File: src/rtl/scs_pkg.sv
// scs_pkg: FSM state encoding and default parameter constants shared by the scs_engine slice
package scs_pkg;
    typedef enum logic [2:0] {IDLE, READ, DRAIN, WRITE, CHECK, DONE} state_t;
    localparam int RAM_WIDTH_DEF     = 8;
    localparam int RAM_ADDR_BITS_DEF = 10;
    localparam int SUM_BYTES_DEF     = 2;
    localparam int WEIGHT_STEPS_DEF  = 4;
endpackage

File: src/rtl/scs_accum.sv
// scs_accum: weighted accumulator, sum += word << step (mod 2^SUM_W); ports: clock, reset (async low), clear, enable, word, step -> sum
module scs_accum #(
    parameter int RAM_WIDTH = 8,
    parameter int SUM_W     = 16
) (
    input  logic                 clock,
    input  logic                 reset,
    input  logic                 clear,
    input  logic                 enable,
    input  logic [RAM_WIDTH-1:0] word,
    input  logic [2:0]           step,
    output logic [SUM_W-1:0]     sum
);
    always_ff @(posedge clock or negedge reset)
        if (!reset) sum <= '0;
        else if (clear) sum <= '0;
        else if (enable) sum <= sum + (SUM_W'(word) << step);
endmodule

File: src/rtl/scs_engine.sv
// scs_engine: weighted memory checksum generate/check engine; ports: clock, reset (async low), start/mode/base_addr/length request, busy/done/match/error/checksum status, write_enable/address/mem_input/mem_output memory port
import scs_pkg::*;
module scs_engine #(
    parameter int RAM_WIDTH     = RAM_WIDTH_DEF,
    parameter int RAM_ADDR_BITS = RAM_ADDR_BITS_DEF,
    parameter int SUM_BYTES     = SUM_BYTES_DEF,
    parameter int WEIGHT_STEPS  = WEIGHT_STEPS_DEF,
    parameter int SUM_W         = SUM_BYTES * RAM_WIDTH
) (
    input  logic                     clock,
    input  logic                     reset,
    input  logic                     start,
    input  logic                     mode,
    input  logic [RAM_ADDR_BITS-1:0] base_addr,
    input  logic [RAM_ADDR_BITS-1:0] length,
    output logic                     busy,
    output logic                     done,
    output logic                     match,
    output logic                     error,
    output logic [SUM_W-1:0]         checksum,
    output logic                     write_enable,
    output logic [RAM_ADDR_BITS-1:0] address,
    input  logic [RAM_WIDTH-1:0]     mem_output,
    output logic [RAM_WIDTH-1:0]     mem_input
);
    localparam int AB = RAM_ADDR_BITS;
    state_t state, next;
    logic [AB-1:0] base_q, len_q, idx, idx_m1;
    logic mode_q, rd_v, accept, range_bad;
    logic [2:0] step_q, rd_step;
    logic [AB+1:0] end_addr;
    logic [SUM_W-1:0] sum;
    logic [RAM_WIDTH-1:0] wr_byte, chk_byte;
    assign accept    = state == IDLE && start;
    assign end_addr  = (AB+2)'(base_addr) + (AB+2)'(length) + (AB+2)'(SUM_BYTES);
    assign range_bad = end_addr > {2'b01, {AB{1'b0}}};
    assign idx_m1    = idx - 1'b1;
    assign wr_byte   = RAM_WIDTH'(sum >> (32'(idx) * RAM_WIDTH));
    assign chk_byte  = RAM_WIDTH'(sum >> (32'(idx_m1) * RAM_WIDTH));
    // range errors and empty payloads both pass through DRAIN so no READ address is ever issued
    always_comb begin
        next = state;
        case (state)
            IDLE:    if (start) next = (range_bad || length == '0) ? DRAIN : READ;
            READ:    if (idx == len_q - 1'b1) next = DRAIN;
            DRAIN:   next = error ? DONE : mode_q ? CHECK : WRITE;
            WRITE:   if (idx == AB'(SUM_BYTES - 1)) next = DONE;
            CHECK:   if (idx == AB'(SUM_BYTES)) next = DONE;
            DONE:    next = IDLE;
            default: next = IDLE;
        endcase
    end
    always_ff @(posedge clock or negedge reset)
        if (!reset) begin
            state   <= IDLE;
            base_q  <= '0;
            len_q   <= '0;
            mode_q  <= 1'b0;
            idx     <= '0;
            step_q  <= '0;
            rd_v    <= 1'b0;
            rd_step <= '0;
            match   <= 1'b0;
            error   <= 1'b0;
        end else begin
            state   <= next;
            rd_v    <= state == READ;
            rd_step <= step_q;
            if (accept) begin
                base_q <= base_addr;
                len_q  <= length;
                mode_q <= mode;
                error  <= range_bad;
                match  <= 1'b0;
                idx    <= '0;
                step_q <= '0;
            end else if (state == READ) begin
                idx    <= next == READ ? idx + 1'b1 : '0;
                step_q <= step_q == 3'(WEIGHT_STEPS - 1) ? '0 : step_q + 1'b1;
            end else if (state == WRITE || state == CHECK) idx <= idx + 1'b1;
            if (state == DRAIN) match <= mode_q && !error;
            // read data lags the address by one cycle, so CHECK compares byte idx-1
            if (state == CHECK && idx != '0 && mem_output != chk_byte) match <= 1'b0;
        end
    scs_accum #(.RAM_WIDTH(RAM_WIDTH), .SUM_W(SUM_W)) u_accum (
        .clock  (clock),
        .reset  (reset),
        .clear  (accept),
        .enable (rd_v),
        .word   (mem_output),
        .step   (rd_step),
        .sum    (sum)
    );
    assign busy         = state != IDLE;
    assign done         = state == DONE;
    assign write_enable = state == WRITE;
    assign checksum     = sum;
    assign mem_input    = write_enable ? wr_byte : '0;
    assign address      = state == READ ? base_q + idx :
                          (write_enable || (state == CHECK && idx < AB'(SUM_BYTES))) ? base_q + len_q + idx : '0;
endmodule

File: config.mk
export PLATFORM = ihp-sg13g2
export DESIGN_NAME = scs_engine
export DESIGN_NICKNAME = d
export VERILOG_FILES = /design/src/rtl/scs_pkg.sv /design/src/rtl/scs_accum.sv /design/src/rtl/scs_engine.sv
export SDC_FILE = /design/constraint.sdc
export NUM_CORES = 1
export LEC_CHECK = 0
export ABC_AREA = 1
export BUFFER_PORTS_ARGS = -buffer_cell sg13g2_buf_2
export CELL_PAD_IN_SITES_DETAIL_PLACEMENT = 1
export CELL_PAD_IN_SITES_GLOBAL_PLACEMENT = 1
export CORE_UTILIZATION = 49
export DETAILED_ROUTE_END_ITERATION = 12
export HOLD_SLACK_MARGIN = 0.1
export PLACE_DENSITY = 0.9
export SETUP_SLACK_MARGIN = 0.2
export SLEW_MARGIN = 20
export SYNTH_ARGS = -nofsm -noshare
export SYNTH_HDL_FRONTEND = slang
export SYNTH_SLANG_ARGS = --single-unit
File: constraint.sdc
create_clock -name clock -period 3 [get_ports clock]
set_input_delay 0.3 -clock clock [delete_from_list [all_inputs] [get_ports clock]]
set_output_delay 0.3 -clock clock [all_outputs]
set_load 0.05 [all_outputs]
After elaboration in Yosys (flattened, before gate mapping)
Index checks and enable logic that the tools add are counted.
Cells by class
  add/subtract/negate cells: 10
  multiply operators: 0
  div/mod/pow operators: 0
  order comparisons: 2
  eq/ne operators: 11
  shift operators: 3
  multiplexer cells: 23
  bitwise logic cells: 0
  reduce and logical (&&, ||, !) cells: 17
Operators with widths (count)
  two-way mux 10 bit: 6
  two-way mux 16 bit: 2
  right shift 16 x 13 -> 8 bit: 2
  adder 10 bit: 3
  two-way mux 3 bit: 9
  subtractor 10 x 1 -> 10 bit (second input constant): 2
  adder 16 bit: 1
  left shift 8 x 3 -> 16 bit: 1
  one-hot mux 3 bit (5 select lines): 1
  adder 11 x 2 -> 12 bit (second input constant): 1
  > comparator 12 x 11 -> 1 bit (second input constant): 1
  adder 10 x 10 -> 11 bit: 1
  adder 10 x 1 -> 10 bit (second input constant): 1
  == test 10 x 1 -> 1 bit (second input constant): 1
  == test 10 bit: 1
  == test 10 x 2 -> 1 bit (second input constant): 1
  logical NOT 10 bit: 1
  less-than comparator 10 x 2 -> 1 bit (second input constant): 1
  nonzero test 10 bit: 1
  == test 3 x 2 -> 1 bit (second input constant): 3
  nonzero test 3 bit: 3
  two-way mux 8 bit: 1
  inequality test 8 bit: 1
  == test 3 x 1 -> 1 bit (second input constant): 2
  9 further kinds: 19
Storage, ports and cells
  register bits: 59
  latch bits: 0
  RAM bits: 0
  memory bits (read-only): 0
  input port bits: 32
  output and inout port bits: 39
  logic and storage cells: 77
  memories kept: 0

Longest topological paths before layout
Gate-level depths: netlist of the first run.
  word-level depth: 11
  depth in mapped cells: 23
  gate-level depth less buffers: 23

By module
A second synthesis of the first run with hierarchy kept.
Unflattened totals
  cells, all modules: 804
  area total of the unflattened synthesis: 9730.2 µm²
Modules (own cells, without submodules)
  scs_engine: instances 1, cells each 568, area an instance 7014.1 µm², sequential area each 2106.5 µm²
  scs_accum: instances 1, cells each 236, area an instance 2716.1 µm², sequential area each 783.8 µm²

Worst setup path before layout of the first run
OpenSTA, ideal clock, no wires.
  path type: reg2out
  start point: register len_q[2]
  end point: output address[9]
  data arrival time: 1866 ps
  data required time: 2700 ps
  slack: 834 ps
  cell stages (with the launch flop): 21
  path buffers: 0
  cells stage by stage: dfrbpq_1 > xor2_1 > xnor2_1 > xor2_1 > inv_1 > nor2_1 > a21o_1 > nand2_1 > nand2_1 > nand2_1 > nand2_1 > nand2_1 > nand2_1 > nand2_1 > nand2_1 > nand2_1 > nand2_1 > nand2_1 > nand3_1 > nand2_1 > o21ai_1
Between the ends
  longest elaborated chain between the ends: 4
Ends and longest elaborated chain
  start: declaration: line scs_engine.sv:28  | logic [AB-1:0] base_q, len_q, idx, idx_m1;
  start signal: assignment: line scs_engine.sv:71  | len_q <= length;
  adder 10 bit (2 in a row): line scs_engine.sv:100  | (write_enable || (state == CHECK && idx < AB'(SUM_BYTES))) ? base_q + len_q + idx : '0;
  two-way mux 10 bit: line scs_engine.sv:100
  two-way mux 10 bit: line scs_engine.sv:99  | assign address = state == READ ? base_q + idx :
  end: declaration: line scs_engine.sv:22  | output logic [RAM_ADDR_BITS-1:0] address,
Every way passes these cells.

Worst setup path in the final report of the first run
  start point: register idx[1]
  end point: output address[9]
Between the ends
  longest elaborated chain between the ends: 5
  elaborated cells on any way between the ends: 7
  those cells by class: add/sub (2); order compare (1); mux (2); reduce/logical (2)
Ends and longest elaborated chain
  start: declaration: line scs_engine.sv:28
  start signal: assignment: line scs_engine.sv:78  | idx <= next == READ ? idx + 1'b1 : '0;
  start signal: assignment: line scs_engine.sv:80  | end else if (state == WRITE || state == CHECK) idx <= idx + 1'b1;
  less-than comparator 10 x 2 -> 1 bit: line scs_engine.sv:100
  logical AND 1 bit: line scs_engine.sv:100
  logical OR 1 bit: line scs_engine.sv:100
  two-way mux 10 bit: line scs_engine.sv:100
  two-way mux 10 bit *: line scs_engine.sv:99
Mark *: on every way between the ends. The rest lies on a longest branch, timed or not.

==> summary.md, run 1 <==
| Metric | Value |
|---|---|
| Final net count | `933` |
| Syn Area/Cell | `around 12 um^2` |
| Endpoint of the worst register-to-register path | `idx[5]` |
| Switching power of the nets | `2.58 mW` |
| Sw Share | `0.435` |
| Worst EP arrival | `around 2.4 ns` |
| Clock skew | `between 0.01 and 0.015 ns` |
| Core Rows | `36` |
| Number of standard cells after synthesis | `approximately 800` |
| Area used by multi-input combinational logic | `about 0.0059 mm^2` |
| Sum of routed wire length over all layers | `25000 um` |
| Outcome | `finished, violations left` |
| Number of endpoints with negative hold slack in the final report | `0` |
| Area enclosed by the die boundary | `approximately 0.03 mm^2` |
| CP Launch Type | `register` |
| Residual overflow from global routing | `0` |
| Count of fill cells added during filler insertion | `about 1400` |
| FF-to-FF Start | `len_q[1]` |
| Share of post-route cells with drive strength above 1 | `0.159` |
| Type of the worst setup path | `register to primary output` |
| Maximum count of clock buffers along a single path | `2` |
| Global placement routability congestion | `0.502` |
| Seq/Total Area, Yosys | `0.301` |
| Number of vias per cell after detailed routing | `6.37` |
| Critical Path End Type | `primary output` |
| Detailed Route Iter0 Violations | `approximately 520` |
| Total nets after synthesis | `831` |
| Chip width | `between 150 and 200 um` |
| Power Dens Cells | `around 540 mW/mm^2` |
| Number of antenna violations at the first check in global routing | `0` |
| Path category of the worst min-delay check | `primary input to register` |
| Aggregate global-route resource usage | `0.109` |
| Number of detailed-routing iterations run before antenna repair | `5` |
| Inserted tap cell count | `0` |
| Buffers added on ports | `70` |
| Bufs and invs on worst path | `9` |
| Depth of the most critical reg-to-reg path | `16` |
| Most used standard cells in the synthesized netlist | `nand2_1 (161), inv_1 (97), nor2_1 (84)` |
| Master of the slowest instance on the critical path | `dfrbpq_1` |
| Count leader, synth | `nand2_1` |
| Overall die height | `~170 um` |
| Root Buffer | `buf_8` |
| R2r setup slk | `0.55 ns` |
| Via count of the first global-routing pass | `around 5700` |
| Routed wire length per instance | `between 20 and 30 um` |
| Max-slew violation count | `0` |
| Worst max-slew margin expressed relative to the limit | `0.857` |
| Critical path's top delay family | `compound AO/OA/AOI/OAI gates` |
| FMAX | `about 0.37 GHz` |
| Combinational Power Share | `0.516` |
| Final setup violation count | `0` |
| Sum Neg Setup Slack | `0 ns` |
| Total inserted antenna cells | `0` |
| Data required time of the worst path | `between 2 and 3 ns` |
| Cell depth of the worst min-delay path | `3` |
| Cell type with the highest aggregate area in the netlist | `dfrbpq_1` |
| Portion of total power attributed to sequential cells | `0.297` |
| Number of max-cap violations | `0` |
| Highest-utilization routing layer at the global route stage | `Metal2` |
| Post-route fraction of the period consumed by the critical path | `0.892` |
| Slew at the pin closest to its max-slew limit | `between 0.3 and 0.4 ns` |
| Final period demand of the worst path | `~2.7 ns` |
| Dominant register cell in the synthesized netlist | `dfrbpq_1` |
| DPL Wire Length | `19000 um` |
| Max Fanout on Critical Path | `8` |
| # H-tree levels | `4` |
| Metal2 Use GR | `0.304` |
| Largest net degree at the start of global routing | `17` |
| Unrepaired setup endpoints after global routing | `true` |
| Count of unresolved DRC violations after routing | `0` |
| Final core utilization | `0.581` |
| YS warnings | `1` |
| Number of clock sinks seen by CTS | `slightly below 60` |
| Area share of the leading cell type in the synthesized netlist | `0.301` |
| Storage cell area | `0.00289 mm^2` |
| Clock latency on the worst-skew pair | `about 0.3 ns` |
| Number of ports placed on the die boundary | `71` |
| Area grow syn2layout | `15.0%` |
| TritonCTS clock tree | `built` |
| Distinct cell type count of the synthesized netlist | `40` |
| Relative contribution of the clock network to total power | `0.188` |
| Flop and latch count out of synthesis | `just under 60` |
| Stage delay of the slowest cell on the critical path | `0.19 ns` |
| Metal3 GRT Util | `0.148` |
| Effective utilization at floorplan | `0.505` |
| ANT nets after route | `0` |
| Beginning of the worst hold path | `base_addr[8]` |
| Core area | `0.0190 mm^2` |
| Synth top area cells | `dfrbpq_1 (30%), nand2_1 (12%), o21ai_1 (7.1%)` |
| Metal4 layer usage reported by global route | `0.00428` |
| Internal cell power | `around 3.3 mW` |
| Series of cell instances along the critical path | `buf_4 -> xor2_1 -> inv_1 -> nor2_1 -> inv_1 -> o21ai_1 -> a21oi_2 -> a21oi_2 -> inv_1 -> a21oi_2 -> inv_1 -> a21oi_2 -> inv_1 -> a21oi_2 -> inv_2 -> a21oi_2 -> inv_1 -> a21oi_1 -> nand2b_1 -> nand3_1 -> o21ai_1 -> buf_4` |
| Endpoint of the worst hold path | `base_q[8]` |
| Peak supply drop | `around 0.0084 V` |
| Synthesized cell area | `0.00960 mm^2` |
| Pins over their fanout limit | `1` |
| Total via count in the routed design | `around 5800` |
| Clock transition at the registers of the reported paths | `around 0.030 ns` |
| Wire length of the first global-routing pass | `just under 40000 um` |
| Lkg Pwr | `around 450 nW` |
| Number of buffers added by the clock tree synthesis step | `17` |
| Violated checks | `max-fanout violations` |
==> cell families after synthesis <==
logic type      Yosys count  share of synthesized area
compound gates          148                      0.148
xor+xnor                 70                      0.106
buf+inv                 125                     0.0930
flops                    59                      0.301
mux                       8                     0.0155
simple gates            389                      0.337
==> sequential cells by signal, summed over array words and instances, names as in the netlist <==
signal	cells
step_q	3
match	1
base_q	10
mode_q	1
state	3
u_accum.sum	16
len_q	10
rd_v	1
rd_step	3
error	1
idx	10
==> power groups by stage <==
stage	sequential, mW	combinational (mW)	clock, mW
floorplan	1.79	2.15	0
global placement	1.74	2.75	0
detailed placement	1.76	2.88	0
CTS	1.76	2.95	1.13
global route	1.79	3.34	1.17
finish	1.76	3.06	1.11
==> worst register-to-register path: cells and delay by family (launching register included) <==
family                 cells  stage delay (ns)
AO/OA/AOI/OAI              1             0.10
buffers and inverters      3             0.25
XOR/XNOR                   2             0.25
flip-flops                 1             0.24
AND/OR/NAND/NOR           10             1.47
==> per-stage QoR <==
step,total power [mW],setup WS (ns),area (um^2),hold slack [ns],std cells
after floorplan,3.94,0.834,9600,0.191,799
after global placement,4.48,0.653,10200,0.207,875
after detailed placement,4.64,0.511,10200,0.207,875
after CTS,5.84,0.211,10900,0.163,897
after global routing,6.30,0.138,11000,0.167,904
final,5.93,0.323,11000,0.191,904
==> per-layer routing <==
| layer | share of wire | wire length [um] |
|---|---|---|
| Metal2 | 0.56 | 14000 |
| Metal3 | 0.39 | 9680 |
| Metal4 | 0.050 | 1250 |
| Metal5 | 0.0020 | 51 |
==> cell type report <==
class,instances,area share
clock inverters,5,0.00246
repair buffers,106,0.0830
inverters,102,0.0549
flip-flops and latches,59,0.262
clock buffers,17,0.0679
multi-input cells,615,0.530
==> worst max path at each step <==
stage	cells after the start	startpoint	slack, ns	end
finish	22	idx[1]	0.32	address[9]
global route	22	idx[1]	0.14	address[9]
CTS	22	idx[1]	0.21	address[9]
detailed placement	22	idx[1]	0.51	address[9]
global placement	22	idx[1]	0.65	address[9]
floorplan	20	len_q[2]	0.83	address[9]
==> placed cells by master, fill, tap and decap left out, types with 2 or more instances in the layout <==
| cell | synthesis | routed |
|---|---|---|
| mux2_1 | 6 | 6 |
| or2_1 | 2 | 2 |
| nor3_2 | 2 | 2 |
| a22oi_1 | 9 | 9 |
| nand3_1 | 34 | 34 |
| nor3_1 | 9 | 9 |
| buf_4 | 3 | 2 |
| nand2_1 | 161 | 156 |
| buf_1 | 14 | 31 |
| a221oi_1 | 3 | 3 |
| a21oi_1 | 52 | 49 |
| and2_1 | 4 | 4 |
| buf_16 | 1 | 16 |
| inv_1 | 97 | 100 |
| nand3b_1 | 9 | 9 |
| inv_2 | 2 | 3 |
| nand2b_1 | 25 | 25 |
| nand4_1 | 6 | 6 |
| nor4_1 | 7 | 7 |
| inv_4 | 2 | 3 |
| nor2_2 | 4 | 4 |
| and3_1 | 2 | 2 |
| dfrbpq_1 | 59 | 59 |
| nand2_2 | 20 | 25 |
| o21ai_1 | 75 | 75 |
| nor2b_1 | 15 | 15 |
| xnor2_1 | 40 | 40 |
| buf_2 | 1 | 73 |
| mux2_2 | 2 | 2 |
| xor2_1 | 30 | 30 |
| a21o_1 | 4 | 4 |
| nor2_1 | 84 | 84 |
| a21oi_2 | 5 | 8 |
==> repair_timing <==
| action | in CTS | in global routing |
|---|---|---|
| setup buffers | 0 | 7 |
| pin swaps | 1 | 4 |
| setup endpoints to repair | 1 | 3 |
| hold buffers | 0 | 0 |
| resized for setup | 1 | 14 |
Power figures use the tool's default switching activity.
==> run 2, diff against run 1 <==
--- a/config.mk
+++ b/config.mk
@@ -10,6 +10,7 @@
 export CELL_PAD_IN_SITES_DETAIL_PLACEMENT = 1
 export CELL_PAD_IN_SITES_GLOBAL_PLACEMENT = 1
 export CORE_UTILIZATION = 49
+export CTS_BUF_LIST = sg13g2_buf_16
 export DETAILED_ROUTE_END_ITERATION = 12
 export HOLD_SLACK_MARGIN = 0.1
 export PLACE_DENSITY = 0.9
==> summary.md, run 2 (synthesized netlist as in run 1, its figures left out) <==
| Metric | Value |
|---|---|
| Power Dens Cells | `537 mW/mm^2 (+0.13%)` |
| FMAX | `0.386 GHz (+3.5%)` |
| Relative contribution of the clock network to total power | `0.191 (+0.003)` |
| Total via count in the routed design | `5667 (-1.6%)` |
| Leading cell types in the layout, fill and taps excluded | `nand2_1 (158), inv_1 (101), nor2_1 (84)` |
| Max Fanout on Critical Path | `8 (unchanged)` |
| Area enclosed by the die boundary | `0.0306 mm^2 (unchanged)` |
| Core Rows | `36 (unchanged)` |
| Pins over their fanout limit | `1 (unchanged)` |
| Beginning of the worst hold path | `step_q[2]` |
| Endpoint of the worst register-to-register path | `idx[0]` |
| Outcome | `finished, violations left` |
| Peak supply drop | `0.0111 V (+32%)` |
| Number of vias per cell after detailed routing | `6.30 (-1.1%)` |
| Portion of total power attributed to sequential cells | `0.297 (about the same)` |
| Max-slew violation count | `0 (unchanged)` |
| Root Buffer | `buf_16` |
| Number of detailed-routing iterations run before antenna repair | `5 (unchanged)` |
| Residual overflow from global routing | `0 (unchanged)` |
| Share of post-route cells with drive strength above 1 | `0.154 (-0.00485)` |
| Wire length of the first global-routing pass | `38500 um (-0.50%)` |
| DPL Wire Length | `19000 um (unchanged)` |
| Endpoint of the worst hold path | `rd_step[2]` |
| Number of antenna violations at the first check in global routing | `0 (unchanged)` |
| TritonCTS clock tree | `built` |
| Cell depth of the worst min-delay path | `0 (-3)` |
| Core area | `0.0190 mm^2 (unchanged)` |
| Combinational Power Share | `0.511 (-0.005)` |
| Number of clock sinks seen by CTS | `59 (unchanged)` |
| Area used by multi-input combinational logic | `0.00585 mm^2 (-0.12%)` |
| Detailed Route Iter0 Violations | `403 (-23%)` |
| Chip width | `175 um (unchanged)` |
| Path category of the worst min-delay check | `register to register` |
| Worst EP arrival | `2.29 ns (-0.09 ns)` |
| Count of fill cells added during filler insertion | `1432 (-0.42%)` |
| Clock skew | `0.0175 ns (+0.00493 ns)` |
| Total length of routed Metal3 wires | `9640 um (-0.37%)` |
| Wire length the detailed router placed on Metal2 | `13700 um (-2.2%)` |
| Area grow syn2layout | `14.9% (about the same)` |
| # H-tree levels | `4 (unchanged)` |
| ANT nets after route | `0 (unchanged)` |
| Clock transition at the registers of the reported paths | `0.03 ns (about the same)` |
| Sum Neg Setup Slack | `0 ns (unchanged)` |
| Violated checks | `max-fanout violations` |
| R2r setup slk | `0.49 ns (-0.06 ns)` |
| Buffers added on ports | `70 (unchanged)` |
| Most flops, register | `u_accum.sum` |
| CP Launch Type | `register` |
| Sum of routed wire length over all layers | `24700 um (-1.4%)` |
| Final period demand of the worst path | `2.59 ns (-0.0894 ns)` |
| Critical Path End Type | `primary output` |
| Max FFs per register | `16 (unchanged)` |
| Maximum count of clock buffers along a single path | `2 (unchanged)` |
| Number of max-cap violations | `0 (unchanged)` |
| Global placement routability congestion | `0.502 (unchanged)` |
| Post-route fraction of the period consumed by the critical path | `0.863 (-0.0298)` |
| Most common cell after layout, fill and taps aside | `nand2_1` |
| Aggregate global-route resource usage | `0.109 (-0.000418)` |
| Effective utilization at floorplan | `0.505 (unchanged)` |
| Number of ports placed on the die boundary | `71 (unchanged)` |
| Slew at the pin closest to its max-slew limit | `0.484 ns (+0.127 ns)` |
| Metal4 WL | `1280 um (+2.6%)` |
| Largest net degree at the start of global routing | `17 (unchanged)` |
| Routed wire length per instance | `27.4 um (-0.96%)` |
| Total instance count after detailed placement | `875 (unchanged)` |
| Depth of the most critical reg-to-reg path | `16 (unchanged)` |
| Worst max-slew margin expressed relative to the limit | `0.807 (-0.0505)` |
| Storage cell area | `0.00289 mm^2 (unchanged)` |
| Final setup violation count | `0 (unchanged)` |
| Inserted tap cell count | `0 (unchanged)` |
| Final net count | `929 (-0.43%)` |
| Sw Share | `0.432 (-0.00286)` |
| Type of the worst setup path | `register to primary output` |
| Data required time of the worst path | `2.70 ns (about the same)` |
| Final cell count without fillers | `900 (-0.44%)` |
| Switching power of the nets | `2.56 mW (-0.62%)` |
| FF-to-FF Start | `len_q[0]` |
| Via count of the first global-routing pass | `5666 (+0.27%)` |
| Clock latency on the worst-skew pair | `0.22 ns (-0.08 ns)` |
| Number of buffers added by the clock tree synthesis step | `17 (unchanged)` |
| Unrepaired setup endpoints after global routing | `false` |
| Total inserted antenna cells | `0 (unchanged)` |
| Number of endpoints with negative hold slack in the final report | `0 (unchanged)` |
| Count of unresolved DRC violations after routing | `0 (unchanged)` |
| Internal cell power | `3.37 mW (+0.54%)` |
| Lkg Pwr | `451 nW (+0.39%)` |
| Overall die height | `175 um (unchanged)` |
==> run 2: changes by cell type in the layout (fill, tap and decap cells not counted), sizes merged <==
cell  before  now
buf      123  119
==> run 2: repair_timing <==
item / CTS / global route
pin swaps: 1 / 2
hold buffers: 0 / 0
endpoints found under the setup margin: 1 / 2
cloned: 0 / 0
gates resized for setup: 0 / 13
setup buffers: 0 / 3
==> run 2: worst max path at each step <==
stage	start	endpoint	cells after the start
after floorplan	len_q[2]	address[9]	20
after global placement	idx[1]	address[9]	22
after detailed placement	idx[1]	address[9]	22
after CTS	idx[1]	address[9]	22
after global routing	idx[1]	address[9]	22
final	idx[1]	address[9]	22
==> run 2: critical path, cell delays in order, from the launching register on <==
cell	delay, ns
dfrbpq_1	0.21
buf_8	0.10
xor2_1	0.15
inv_1	0.08
nor2_1	0.08
inv_1	0.08
o21ai_1	0.08
a21oi_2	0.11
a21oi_2	0.08
inv_1	0.06
a21oi_2	0.07
inv_1	0.06
a21oi_2	0.08
inv_1	0.06
a21oi_2	0.08
inv_1	0.07
a21oi_2	0.09
inv_1	0.04
a21oi_1	0.10
nand2b_1	0.10
nand3_1	0.08
o21ai_1	0.06
buf_4	0.15
==> run 2: area by class of cell <==
type | instances | area share
Clock buffer | 17 | 0.0699
Inverter | 102 | 0.0548
Clock inverter | 5 | 0.00247
Sequential cell | 59 | 0.262
Multi-Input combinational cell | 615 | 0.530
Timing Repair Buffer | 102 | 0.0809
==> run 2: routing by layer <==
metal	vias to the layer above	global-route usage	share of wire
Metal5	-	0	0.00073
Metal1	2810	-	-
Metal3	208	0.150	0.39
Metal2	2645	0.299	0.56
Metal4	4	0.00531	0.052
==> run 2: power groups by stage <==
stage	clock, mW	combinational [mW]	sequential [mW]
3_3_place_gp	0	2.75	1.74
5_1_grt	1.19	3.32	1.79
3_5_place_dp	0	2.88	1.76
6_report	1.14	3.03	1.76
2_1_floorplan	0	2.15	1.79
4_1_cts	1.15	2.95	1.76
==> run 2: stage by stage <==
| step | util | hold slack, ns | instance area [um^2] | total power, mW | worst slack [ns] |
|---|---|---|---|---|---|
| after floorplan | - | 0.191 | 9600 | 3.94 | 0.834 |
| after global placement | 0.534 | 0.207 | 10200 | 4.48 | 0.653 |
| after detailed placement | 0.534 | 0.207 | 10200 | 4.64 | 0.511 |
| after CTS | 0.576 | 0.207 | 11000 | 5.86 | 0.206 |
| after global routing | 0.580 | 0.218 | 11000 | 6.30 | 0.218 |
| final | 0.580 | 0.211 | 11000 | 5.93 | 0.412 |
==> run 3, diff against run 2 <==
--- a/config.mk
+++ b/config.mk
@@ -13,7 +13,7 @@
 export CTS_BUF_LIST = sg13g2_buf_16
 export DETAILED_ROUTE_END_ITERATION = 12
 export HOLD_SLACK_MARGIN = 0.1
-export PLACE_DENSITY = 0.9
+export PLACE_DENSITY_LB_ADDON = 0.25
 export SETUP_SLACK_MARGIN = 0.2
 export SLEW_MARGIN = 20
 export SYNTH_ARGS = -nofsm -noshare
==> summary.md, run 3 (synthesized netlist as in run 1, its figures left out) <==
| Metric | Value |
|---|---|
| Outcome | `finished, violations left` |
| Violated checks | `max-fanout violations` |
| Sw Share | `0.428 (-0.00337)` |
| Most common cell after layout, fill and taps aside | `nand2_1` |
| Internal cell power | `3.37 mW (about the same)` |
| CP Launch Type | `register` |
| ANT nets after route | `0 (unchanged)` |
| Max Fanout on Critical Path | `3 (-5)` |
| Worst max-slew margin expressed relative to the limit | `0.803 (-0.00424)` |
| Count of unresolved DRC violations after routing | `0 (unchanged)` |
| Sum Neg Setup Slack | `0 ns (unchanged)` |
| Portion of total power attributed to sequential cells | `0.299 (+0.002)` |
| Endpoint of the worst hold path | `rd_step[2]` |
| Endpoint of the worst register-to-register path | `u_accum.sum[15]` |
| Peak supply drop | `0.0129 V (+16%)` |
| Aggregate global-route resource usage | `0.105 (-0.00373)` |
| Most flops, register | `u_accum.sum` |
| Largest net degree at the start of global routing | `17 (unchanged)` |
| Area enclosed by the die boundary | `0.0306 mm^2 (unchanged)` |
| Pins over their fanout limit | `1 (unchanged)` |
| Total inserted antenna cells | `0 (unchanged)` |
| Clock latency on the worst-skew pair | `0.21 ns (about the same)` |
| Via count of the first global-routing pass | `5645 (-0.37%)` |
| Data required time of the worst path | `2.70 ns (about the same)` |
| Maximum count of clock buffers along a single path | `2 (unchanged)` |
| Worst EP arrival | `2.23 ns (-0.06 ns)` |
| Global placement routability congestion | `0.499 (-0.50%)` |
| Final net count | `929 (unchanged)` |
| Post-route fraction of the period consumed by the critical path | `0.844 (-0.0190)` |
| Number of endpoints with negative hold slack in the final report | `0 (unchanged)` |
| DPL Wire Length | `18900 um (-0.45%)` |
| Chip width | `175 um (unchanged)` |
| TritonCTS clock tree | `built` |
| Final setup violation count | `0 (unchanged)` |
| R2r setup slk | `0.61 ns (+0.12 ns)` |
| Detailed Route Iter0 Violations | `347 (-14%)` |
| Number of max-cap violations | `0 (unchanged)` |
| Residual overflow from global routing | `0 (unchanged)` |
| Wire length the detailed router placed on Metal2 | `13600 um (-0.56%)` |
| Clock transition at the registers of the reported paths | `0.02 ns (about the same)` |
| Max FFs per register | `16 (unchanged)` |
| Leading cell types in the layout, fill and taps excluded | `nand2_1 (157), inv_1 (101), nor2_1 (82)` |
| Max-slew violation count | `0 (unchanged)` |
| Core Rows | `36 (unchanged)` |
| Number of antenna violations at the first check in global routing | `0 (unchanged)` |
| Combinational Power Share | `0.510 (about the same)` |
| Inserted tap cell count | `0 (unchanged)` |
| Cell depth of the worst min-delay path | `0 (unchanged)` |
| Clock skew | `0.00551 ns (-0.0120 ns)` |
| Wire length of the first global-routing pass | `37100 um (-3.4%)` |
| Number of ports placed on the die boundary | `71 (unchanged)` |
| Share of post-route cells with drive strength above 1 | `0.158 (+0.00333)` |
| Area grow syn2layout | `14.8% (about the same)` |
| Critical path launch point | `len_q[2]` |
| Lkg Pwr | `454 nW (+0.62%)` |
| Number of vias per cell after detailed routing | `6.13 (-2.6%)` |
| Sum of routed wire length over all layers | `23500 um (-4.6%)` |
| Total via count in the routed design | `5518 (-2.6%)` |
| Number of detailed-routing iterations run before antenna repair | `4 (-1)` |
| Power Dens Cells | `535 mW/mm^2 (-0.53%)` |
| Overall die height | `175 um (unchanged)` |
| Metal4 WL | `1030 um (-20%)` |
| Slew at the pin closest to its max-slew limit | `0.495 ns (+0.0106 ns)` |
| Root Buffer | `buf_16` |
| Beginning of the worst hold path | `step_q[2]` |
| # H-tree levels | `4 (unchanged)` |
| Depth of the most critical reg-to-reg path | `22 (+6)` |
| Final core utilization | `0.580 (about the same)` |
| Unrepaired setup endpoints after global routing | `false` |
| Type of the worst setup path | `register to primary output` |
| Buffers added on ports | `70 (unchanged)` |
| Critical Path End Type | `primary output` |
| Relative contribution of the clock network to total power | `0.191 (about the same)` |
| Effective utilization at floorplan | `0.505 (unchanged)` |
| Switching power of the nets | `2.52 mW (-1.4%)` |
| Routed wire length per instance | `26.1 um (-4.6%)` |
| Total length of routed Metal3 wires | `8850 um (-8.2%)` |
| Path category of the worst min-delay check | `register to register` |
| Number of clock sinks seen by CTS | `59 (unchanged)` |
| Core area | `0.0190 mm^2 (unchanged)` |
| Final period demand of the worst path | `2.53 ns (-0.0571 ns)` |
| FF-to-FF Start | `rd_step[0]` |
| Number of buffers added by the clock tree synthesis step | `17 (unchanged)` |
| FMAX | `0.395 GHz (+2.3%)` |
[run 3: repair_timing]
item,in CTS,in global routing
hold buffers,0,0
gates resized for setup,0,15
setup buffers,0,2
endpoints found under the setup margin,0,3
[run 3: through the flow]
| step | setup slack (ns) | instance area, um^2 | hold slack [ns] | power (mW) | std cells |
|---|---|---|---|---|---|
| after floorplan | 0.834 | 9600 | 0.191 | 3.94 | 799 |
| after global placement | 0.737 | 10200 | 0.203 | 4.50 | 876 |
| after detailed placement | 0.617 | 10200 | 0.202 | 4.64 | 876 |
| after CTS | 0.235 | 11000 | 0.213 | 5.83 | 898 |
| after global routing | 0.196 | 11000 | 0.231 | 6.27 | 900 |
| final | 0.469 | 11000 | 0.210 | 5.89 | 900 |
[run 3: critical path, cell delays in order (launching register included)]
cell and delay [ns]:
dfrbpq_1 0.21, xor2_1 0.18, xnor2_1 0.16, xor2_1 0.14
inv_1 0.07, nor2_2 0.07, a21o_1 0.10, nand2_1 0.08
nand2_1 0.09, nand2_2 0.07, nand2_2 0.05, nand2_2 0.06
nand2_1 0.06, nand2_1 0.07, nand2_1 0.06, nand2_1 0.07
nand2_1 0.07, nand2_2 0.07, nand3_1 0.05, nand2_1 0.05
o21ai_1 0.10, buf_4 0.15
[run 3: routing by layer]
metal,GRT usage,share of wire
Metal2,0.294,0.58
Metal3,0.140,0.38
Metal4,0.00575,0.044
Metal5,0,0.00059
[run 3: cell type report]
cell class	count	area (um^2)
fillers	1440	7980
multi-input cells	615	5850
flip-flops and latches	59	2890
repair buffers	102	882
clock buffers	17	771
inverters	102	601
clock inverters	5	27.2
[run 3: worst max-delay path by stage]
stage,to,slack [ns],cells after the start
CTS,address[9],0.23,23
global route,address[9],0.20,21
global placement,address[9],0.74,21
finish,address[9],0.47,21
floorplan,address[9],0.83,20
detailed placement,address[9],0.62,23
[run 3: power by group through the flow]
stage,logic (mW),clock network [mW],registers [mW]
finish,3.01,1.12,1.76
global route,3.31,1.16,1.80
CTS,2.94,1.13,1.76
detailed placement,2.88,0,1.77
global placement,2.75,0,1.74
floorplan,2.15,0,1.79
